**src/rtl/cmp_seq_nb.sv**
```systemverilog
// cmp_seq_nb: sequential magnitude comparator scanning 2-bit digits MSB-first (SIGNED_CMP_EN selects signed ordering)
module cmp_seq_nb #(
  parameter int WIDTH = 8,
  parameter int CNTW  = 3
) (
  input  logic             clk,
  input  logic             rst,
  input  logic             start,
  input  logic [WIDTH-1:0] x,
  input  logic [WIDTH-1:0] y,
  output logic             busy,
  output logic             done,
  output logic             eq,
  output logic             lt,
  output logic             gt,
  output logic [CNTW-1:0]  ndig
);
  localparam logic [CNTW-1:0] DIG = CNTW'(WIDTH / 2);
  localparam logic [CNTW-1:0] TOP = CNTW'(WIDTH / 2 - 1);
  typedef enum logic {IDLE, SCAN} state_t;
  state_t state_q, state_d;
  logic [WIDTH-1:0] xr_q, xr_d, yr_q, yr_d, xs, ys, cur_x, cur_y;
  logic [CNTW-1:0] idx_q, idx_d, cur_idx, ndig_q, ndig_d;
  logic done_q, done_d, eq_q, eq_d, lt_q, lt_d, gt_q, gt_d;
  logic [1:0] dx, dy;
  logic scan, act;
`ifdef SIGNED_CMP_EN
  assign xs = {~x[WIDTH-1], x[WIDTH-2:0]};
  assign ys = {~y[WIDTH-1], y[WIDTH-2:0]};
`else
  assign xs = x;
  assign ys = y;
`endif
  // The top digit is judged on the live operands in the accept cycle, so k digits finish at T+k
  assign scan    = state_q == SCAN;
  assign act     = scan | start;
  assign cur_x   = scan ? xr_q : xs;
  assign cur_y   = scan ? yr_q : ys;
  assign cur_idx = scan ? idx_q : TOP;
  assign dx      = 2'(cur_x >> {cur_idx, 1'b0});
  assign dy      = 2'(cur_y >> {cur_idx, 1'b0});
  // Next state: capture on accept, stop at first unequal digit or after the last digit
  always_comb begin
    state_d = state_q;
    xr_d    = xr_q;
    yr_d    = yr_q;
    idx_d   = idx_q;
    ndig_d  = ndig_q;
    eq_d    = eq_q;
    lt_d    = lt_q;
    gt_d    = gt_q;
    done_d  = 1'b0;
    if (act) begin
      if (!scan) begin
        xr_d   = xs;
        yr_d   = ys;
        eq_d   = 1'b0;
        lt_d   = 1'b0;
        gt_d   = 1'b0;
        ndig_d = '0;
      end
      if (dx != dy || cur_idx == '0) begin
        eq_d    = dx == dy;
        lt_d    = dx < dy;
        gt_d    = dx > dy;
        ndig_d  = DIG - cur_idx;
        done_d  = 1'b1;
        state_d = IDLE;
      end else begin
        idx_d   = cur_idx - CNTW'(1);
        state_d = SCAN;
      end
    end
  end
  // State and result registers; reset discards any partial scan
  always_ff @(posedge clk) begin
    if (rst) begin
      state_q <= IDLE;
      xr_q    <= '0;
      yr_q    <= '0;
      idx_q   <= '0;
      ndig_q  <= '0;
      eq_q    <= 1'b0;
      lt_q    <= 1'b0;
      gt_q    <= 1'b0;
      done_q  <= 1'b0;
    end else begin
      state_q <= state_d;
      xr_q    <= xr_d;
      yr_q    <= yr_d;
      idx_q   <= idx_d;
      ndig_q  <= ndig_d;
      eq_q    <= eq_d;
      lt_q    <= lt_d;
      gt_q    <= gt_d;
      done_q  <= done_d;
    end
  end
  assign busy = scan;
  assign done = done_q;
  assign eq   = eq_q;
  assign lt   = lt_q;
  assign gt   = gt_q;
  assign ndig = ndig_q;
endmodule
```
**config.mk**
```make
export PLATFORM = asap7
export DESIGN_NAME = cmp_seq_nb
export DESIGN_NICKNAME = d
export VERILOG_FILES = /design/src/rtl/cmp_seq_nb.sv
export SDC_FILE = /design/constraint.sdc
export NUM_CORES = 1
export LEC_CHECK = 0
export BUFFER_PORTS_ARGS = -buffer_cell BUFx3_ASAP7_75t_R
export CAP_MARGIN = 20
export CORE_ASPECT_RATIO = 0.8
export CORE_UTILIZATION = 30
export CORNER = BC
export CTS_BUF_LIST = BUFx8_ASAP7_75t_R
export CTS_CLUSTER_SIZE = 12
export DETAILED_ROUTE_END_ITERATION = 7
export PLACE_DENSITY = 0.61
export SLEW_MARGIN = 5
export SYNTH_ARGS = -nofsm -noshare
export SYNTH_HDL_FRONTEND = slang
export SYNTH_SLANG_ARGS = --single-unit
```
**constraint.sdc**
```tcl
# times in ps, capacitances in fF
create_clock -name clk -period 723 [get_ports clk]
set_input_delay 144.6 -clock clk [delete_from_list [all_inputs] [get_ports clk]]
set_output_delay 144.6 -clock clk [all_outputs]
set_load 3 [all_outputs]
```
Word-level counts from Yosys, hierarchy flattened
Cells that the tools add are included.

Bits in registers: 27. Output and inout port bits: 8. Logic and storage cells: 37. Input port bits: 19.

Bitwise gates (word level): 3. Eq/ne operators: 3. Muxes and demuxes: 11. Reduce and logical (&&, ||, !) cells: 5. Shift operators: 2. Add/subtract/negate cells: 2. Magnitude comparators: 2.

Operator list (number): 2-to-1 mux 8 bit (2); >> shifter 8 x 4 -> 2 bit (2); 2-to-1 mux 3 bit (3); 2-to-1 mux 1 bit (6); AND reduction 2 bit (2); logical NOT 3 bit (1); subtractor 3 x 1 -> 3 bit (second input constant) (1); subtractor 3 bit (first input constant) (1); == test 2 bit (1); greater-than comparator 2 bit (1); less-than comparator 2 bit (1); inequality test 2 x 1 -> 1 bit (second input constant) (1); inequality test 2 bit (1); inverter 1 bit (2); OR reduction 2 bit (1); logical OR 1 bit (1); OR 1 bit (1).

Longest topological paths before layout
Gate-level depths: netlist (run 1).

Word-level depth: 6. Mapped depth: 9. Gate-level depth less buffers: 7.

Worst setup path before layout (run 1)
OpenSTA, ideal clock, no wires.

Kind: input port to flip-flop. From: input y[7]. To: register ndig_q[1] (netlist: ndig[1]). Data arrival time: 285.4 ps. Stages on the path: 5. Path buffers: 0. Required time: 712.9 ps. Library setup time: 10.1 ps. Slack: 427.6 ps. Path through: AO221x2 OA33x2 OA211x2 OR2x2 AO33x2.

Longest elaborated chain between the ends: 6. Elaborated cells on any way between the ends: 7. Those cells by class: eq/ne (2); shift (1); mux (2); reduce/logical (2).

Ends and longest elaborated chain: from (decl) (RTL line 10) `input logic [WIDTH-1:0] y,`; 2-to-1 mux 8 bit (*); >> shifter 8 x 4 -> 2 bit (*) (RTL line 41) `assign dy = 2'(cur_y >> {cur_idx, 1'b0});`; inequality test 2 bit (*) (RTL line 62) `if (dx != dy || cur_idx == '0) begin`; logical OR 1 bit (*) (RTL line 62); inequality test 2 x 1 -> 1 bit (no source line); AND reduction 2 bit (no source line); to (signal assigned) (RTL line 92) `ndig_q <= ndig_d;`; to (decl) (RTL line 23) `logic [CNTW-1:0] idx_q, idx_d, cur_idx, ndig_q, ndig_d;`.

Mark *: on every way between the ends. The rest lies on a longest branch, timed or not. A chain may end at the register's enable or synchronous reset.

Final worst setup path (run 1)
From: register state_q (netlist: busy). To: output busy.

RTL lines: from (decl) (RTL line 21) `state_t state_q, state_d;`; from (signal assigned) (RTL line 88) `state_q <= state_d;`; to (decl) (RTL line 11) `output logic busy,`.

No word-level cell between the ends.

==> results.py, run 1 <==
metrics = {
    "drt": {
        "wire_per_inst_um": 1.66,
        "viasPerCell": 6.32,
        "drtIter0Drc": 28,
        "vias": 1466,
        "dr.pass1.iters": 2,
        "routed.top_layer": "M5",
        "drc": 0,
        "routed-wl-m4_um": 24,
        "wl_m2_um": 180,
        "ant_nets": 0,
        "wl_um": 384,
        "wl_m3_um": 166,
    },
    "clocking": {
        "cts_tree": "built",
        "ctsHoldBuffers": 0,
        "clock_path_buffers": 2,
        "path_clk_slew_ps": 16,
        "clock_latency_ps": 37,
        "post_cts_resized": 0,
        "cts_setup_buffers": 0,
        "cts_made_buffers": 3,
        "root_buffer": "BUFx8",
        "htree_levels": 1,
        "cts_sinks": 27,
    },
    "layout": {
        "seqCellArea_um2": 7.87,
        "fillers": 343,
        "drive_above_1_share_pct": 42.7,
        "diodes": 0,
        "multi_input_area_um2": 11.4,
        "syn2layout_area_growth_pct": 15.4,
        "nets": 198,
        "fin_cells": 232,
    },
    "placement": {
        "portBuffers": 26,
        "place_congestion": 0.495,
        "place_hpwl_um": 275,
        "dp_cells": 228,
    },
    "timing": {
        "holdWs_ps": 43.7,
        "fin_tns_setup_ps": 0,
        "fin_crit_sh_pct": 41.9,
        "hold_viol": 0,
        "finalSetupViolations": 0,
        "fin_crit_ps": 303,
        "worstMarginPinSlew_ps": 207,
        "skew_ps": 3.20,
        "relSlewSlack_pct": 35.4,
        "drv_slew": 0,
        "rsz0062_at_grt": "no",
        "max_freq_mhz": 3300,
    },
    "critical_path": {
        "setup.worst_path.class": "flop to output pin",
        "startpoint": "busy$_SDFFE_PP0P_",
        "cp-start-kind": "flop",
        "worst-path-max-fanout": 16,
        "timing.rr.start": "idx_q[0]$_SDFFE_PP0P_",
        "crit_required_ps": 578,
        "cp-end-kind": "output pin",
        "critPathArrivalTime_ps": 159,
    },
    "job": {
        "max-cap-violations": 0,
    },
    "power_and_ir_drop": {
        "ir_drop_uv": 1660,
        "power_mw": 0.137,
        "switchingPower_mw": 0.0384,
        "p_leak_nw": 14.7,
        "power_frac_seq_pct": 48.9,
        "p_sw_share_pct": 28.0,
        "power_frac_comb_pct": 23.5,
        "intPower_mw": 0.0986,
        "p_per_area_nw_per_um2": 5610,
        "clkPwrFrac_pct": 27.6,
    },
    "global_routing": {
        "track_usage_pct": 4.56,
        "grt_pass1_vias": 1363,
        "grt_pass1_wl_um": 632,
        "overflow": 0,
        "grt_max_degree": 34,
    },
    "logic_synthesis": {
        "synth-main-ff-cell": "DFFHQNx1",
        "ys_ff_latch": 27,
        "synthMostInstantiatedCell": "DFFHQNx1",
        "synth_top_cells_by_area": "DFFHQNx1 (37%), OA211x2 (14%), NAND2x1 (9.1%), OAI21x1 (3.9%), NOR2x1 (3.7%)",
        "synth_cell_type_count": 30,
        "yosys.area.top_type": "DFFHQNx1",
        "synthTopCellsByCount": "DFFHQNx1 (27), OA211x2 (25), NAND2x1 (22)",
        "yosysTopAreaCellShare_pct": 37.2,
        "syn_inst": 159,
        "syn_area_um2": 21.2,
        "syn_nets": 178,
        "yosysWarnings": 1,
        "synth_seq_area_share_pct": 37.2,
        "synth-async-reset-ratio_pct": 0,
        "postSynthAreaPerCell_um2": 0.133,
    },
    "floorplan": {
        "start_util_pct": 31.1,
        "die-area_um2": 108,
        "die_h_um": 9.51,
        "pin_count": 27,
        "die_w_um": 11.4,
        "coreArea_um2": 68.1,
        "rows": 27,
    },
    "min_path": {
        "hold_class": "flop to flop",
        "holdCritStartpoint": "idx_q[2]$_SDFFE_PP0P_",
    },
    "run_status": {
        "run_status": "finished clean",
    },
}
[registers in the layout, indices dropped and copies added (netlist names)]
name	flops
yr_q	8
gt	1
idx_q	3
ndig	3
done	1
eq	1
lt	1
xr_q	8
busy	1
[final timing paths]
path                           endpoint  slack (ps)  cells past startpoint
hold reg to reg   idx_q[2]$_SDFFE_PP0P_          44                      1
setup / recovery                   busy         420                      2
setup reg to reg   ndig[1]$_SDFFE_PP0P_         433                      7
hold / removal    idx_q[2]$_SDFFE_PP0P_          44                      1
[per-layer routing]
| metal | vias up | GRT usage, % |
|---|---|---|
| M4 | 16 | 2.02 |
| M6 | 0 | 0 |
| M3 | 60 | 7.93 |
| M2 | 788 | 11.2 |
| M1 | 602 | - |
| M7 | - | 0 |
| M5 | 0 | 1.19 |
[per-stage QoR]
step	instance area [um2]	utilization (%)	worst slack (ps)
after global routing	24.4	35.9	415
after floorplan	21.2	-	428
final	24.4	35.9	420
after CTS	24.4	35.9	420
after detailed placement	23.8	35.0	406
after global placement	23.8	35.0	408
[worst max-delay path, cell delays in order, from the launching register on]
cell      delay, ps
DFFHQNx1         85
INVx3            15
BUFx3            19
[power by group through the flow]
stage	Clock, mW	Sequential (mW)	Combinational (mW)
2_1_floorplan	0	0.0669	0.0281
3_3_place_gp	0	0.0690	0.0321
3_5_place_dp	0	0.0689	0.0322
4_1_cts	0.0383	0.0672	0.0323
5_1_grt	0.0397	0.0674	0.0338
6_report	0.0378	0.0670	0.0321
[layout by cell type, fill, tap and decap left out, types with 3 or more instances in the layout]
| cell type | n |
|---|---|
| OR2x2 | 7 |
| NOR2x1 | 9 |
| AND2x2 | 3 |
| OAI21x1 | 7 |
| OA21x2 | 4 |
| BUFx3 | 26 |
| AO21x1 | 4 |
| AND3x1 | 3 |
| BUFx8 | 3 |
| INVx1 | 14 |
| OR4x1 | 5 |
| DFFHQNx1 | 27 |
| AOI221x1 | 3 |
| NAND2x1 | 22 |
| OA211x2 | 25 |
[area by class of cell]
class | instances | area share (%)
tap | 54 | 6.45
inverter | 15 | 2.81
sequential | 27 | 32.2
timing repair buffer | 26 | 9.31
clock inverter | 1 | 0.239
multi-input combinational | 106 | 46.8
clock buffer | 3 | 2.15
[kinds of logic (layout without fill, tap and decap cells)]
kind of cell             Yosys count  after routing  synth area share (%)
AO/OA/AOI/OAI                     51             51                  29.4
adder cells (fa/ha/maj)            1              1                 0.620
flip-flops                        27             27                  37.2
buffers and inverters             26             45                  8.82
XOR/XNOR                           1              1                 0.758
AND/OR/NAND/NOR                   53             53                  23.2
No activity file was read; power rests on OpenSTA's default activity.
==> run 2, diff against run 1 <==
ABC_AREA = 1   (was unset)
PLACE_DENSITY = 0.62   (was 0.61)
clock period = 270 ps   (was 723 ps; I/O delays follow)
==> run 2 against run 1 <==
  * Die area rose by 8.5%
  * Register-to-register slack got worse by 420 ps
  * Combinational power rose to 19 times the previous value
  * Sequential share of layout area fell by 3.6 points
  * Cell area rose by 13%
  * Worst setup slack got worse by 400 ps
  * Largest cell class unchanged
==> results.py, run 2 <==
metrics = {
    "logic_synthesis": {
        "yosys.area.top_type": "DFFHQNx1",
        "synth_top_cells_by_area": "DFFHQNx1 (34%), NAND2x1 (8.6%), AOI21x1 (8.5%), OA211x2 (6.5%), NAND3x1 (6.2%)",
        "synth_seq_area_share_pct": 33.6,
        "postSynthAreaPerCell_um2": 0.129,
        "synthTopCellsByCount": "DFFHQNx1 (27), INVx1 (25), NAND2x1 (23)",
        "syn_area_um2": 23.4,
        "synth-main-ff-cell": "DFFHQNx1",
        "ys_ff_latch": 27,
        "yosysWarnings": 1,
        "synth_cell_type_count": 27,
        "syn_inst": 181,
        "synthMostInstantiatedCell": "DFFHQNx1",
        "synth-async-reset-ratio_pct": 0,
        "syn_nets": 200,
        "yosysTopAreaCellShare_pct": 33.6,
    },
    "clocking": {
        "clock_path_buffers": 2,
        "ctsHoldBuffers": 0,
        "clock_latency_ps": 37,
        "root_buffer": "BUFx8",
        "cts_tree": "built",
        "cts_made_buffers": 3,
        "path_clk_slew_ps": 17,
        "cts_setup_buffers": 0,
        "htree_levels": 1,
        "cts_sinks": 27,
        "post_cts_resized": 0,
    },
    "drt": {
        "drc": 0,
        "ant_nets": 0,
        "wl_um": 419,
        "viasPerCell": 5.86,
        "dr.pass1.iters": 2,
        "vias": 1546,
        "wire_per_inst_um": 1.59,
        "drtIter0Drc": 25,
    },
    "global_routing": {
        "track_usage_pct": 4.74,
        "grt_pass1_vias": 1513,
        "use_m3_pct": 7.75,
        "top_usage_layer": "M2",
        "grt_use_m2_pct": 12.3,
        "grtUsagem4_pct": 2.46,
        "grt_pass1_wl_um": 710,
        "grt_max_degree": 20,
        "overflow": 0,
    },
    "critical_path": {
        "reg2reg_to": "lt$_SDFFE_PP0P_",
        "crit_required_ps": 297,
        "timing.rr.start": "idx_q[0]$_SDFFE_PP0P_",
        "setup.worst_path.class": "flop to flop",
        "worstPathCellList": "INVx1 > NOR2x1 > AOI21x1 > NOR2x1 > OAI21x1 > XOR2x1 > NAND2x2 > OAI21x1 > NAND3x1 > AOI21x1",
        "slowest_delay_ps": 50,
        "crit_slowest_cell": "DFFHQNx1",
        "cp-end-kind": "flop",
        "cp-start-kind": "flop",
        "critPathArrivalTime_ps": 278,
        "r2r_cells": 10,
        "r2r_slack_ps": 18,
        "worst-path-max-fanout": 6,
    },
    "floorplan": {
        "start_util_pct": 31.5,
        "die_w_um": 11.9,
        "coreArea_um2": 74.3,
        "rows": 28,
        "die-area_um2": 118,
        "pin_count": 27,
        "die_h_um": 9.90,
    },
    "power_and_ir_drop": {
        "power_frac_seq_pct": 25.2,
        "intPower_mw": 0.507,
        "power_frac_comb_pct": 64.1,
        "ir_drop_uv": 9010,
        "switchingPower_mw": 0.433,
        "p_leak_nw": 16.9,
        "p_sw_share_pct": 46.1,
        "clkPwrFrac_pct": 10.7,
        "p_per_area_nw_per_um2": 34100,
    },
    "timing": {
        "skew_ps": 2.79,
        "rsz0062_at_grt": "no",
        "drv_slew": 0,
        "relSlewSlack_pct": 75.0,
        "fin_tns_setup_ps": 0,
        "finalSetupViolations": 0,
        "fin_crit_ps": 252,
        "fin_crit_sh_pct": 93.2,
        "worstMarginPinSlew_ps": 80.1,
        "max_freq_mhz": 3970,
        "hold_viol": 0,
    },
    "job": {
        "max-cap-violations": 0,
    },
    "run_status": {
        "run_status": "finished clean",
    },
    "placement": {
        "dp_cells": 260,
        "portBuffers": 26,
        "place_hpwl_um": 329,
        "place_congestion": 0.519,
    },
    "layout": {
        "nets": 228,
        "fillers": 384,
        "drive_above_1_share_pct": 32.2,
        "reg_top3": "xr_q: 8 flops, yr_q: 8 flops",
        "fin_cells": 264,
        "diodes": 0,
        "mostFrequentLayoutCells": "BUFx3 (30), INVx1 (26), DFFHQNx1 (26)",
        "syn2layout_area_growth_pct": 17.8,
        "mostFrequentLayoutCell": "BUFx3",
    },
    "min_path": {
        "holdCritStartpoint": "x[5]",
        "holdPathStages": 2,
        "min_to": "xr_q[5]$_SDFFE_PP0P_",
        "hold_class": "input port to flop",
    },
}
[run 2: area by class of cell]
type | instances | area [um2] | share of cell area, %
clock buffer | 3 | 0.525 | 1.90
clock inverter | 1 | 0.0437 | 0.159
inverter | 26 | 1.24 | 4.49
multi-input combinational | 120 | 13.5 | 48.9
sequential | 27 | 7.89 | 28.6
tap | 56 | 1.63 | 5.92
timing repair buffer | 31 | 2.77 | 10.0
[run 2: how the worst max path moves through the flow]
stage	startpoint	end	slack [ps]
floorplan	busy$_SDFFE_PP0P_	eq$_SDFFE_PP0P_	46
global placement	busy$_SDFFE_PP0P_	lt$_SDFFE_PP0P_	12
detailed placement	busy$_SDFFE_PP0P_	eq$_SDFFE_PP0P_	8
CTS	busy$_SDFFE_PP0P_	lt$_SDFFE_PP0P_	9
global route	idx_q[0]$_SDFFE_PP0P_	ndig[1]$_SDFFE_PP0P_	7
finish	idx_q[0]$_SDFFE_PP0P_	lt$_SDFFE_PP0P_	18
[run 2: cells by family (layout without fill, tap and decap cells)]
group           count (synthesis)  in the layout  share of synthesized area [%]
compound gates                 59             59                           29.1
xor+xnor                        5              5                           3.55
buf+inv                        34             61                           8.78
flops                          27             27                           33.6
simple gates                   56             56                           25.0
[run 2: per-layer routing]
metal	routed length, um	vias up
M1	-	647
M6	0	0
M3	176	63
M5	9	0
M2	192	826
M7	0	-
M4	41	10
[run 2: power by group through the flow]
| stage | clock [mW] | sequential [mW] | combinational, mW |
|---|---|---|---|
| CTS | 0.102 | 0.236 | 0.608 |
| finish | 0.101 | 0.237 | 0.602 |
| global route | 0.105 | 0.239 | 0.634 |
| floorplan | 0 | 0.231 | 0.546 |
| detailed placement | 0 | 0.241 | 0.607 |
| global placement | 0 | 0.241 | 0.604 |
[run 2: metrics by stage]
step	hold WS (ps)	setup slack (ps)	util [%]	total power, mW	area [um2]
finish	29.5	18.3	37.1	0.940	27.6
global route	31.4	7.27	37.1	0.977	27.6
CTS	31.1	9.43	37.1	0.946	27.6
detailed placement	48.0	8.45	36.3	0.848	27.0
global placement	47.3	11.8	36.3	0.845	27.0
floorplan	45.8	46.3	-	0.776	23.4
[run 2: critical path, delay by kind of cell (launching register included)]
family | cells | cell delay, ps
AO/OA/AOI/OAI | 4 | 78
XOR/XNOR | 1 | 25
buffers and inverters | 1 | 22
flip-flops | 1 | 50
AND/OR/NAND/NOR | 4 | 64
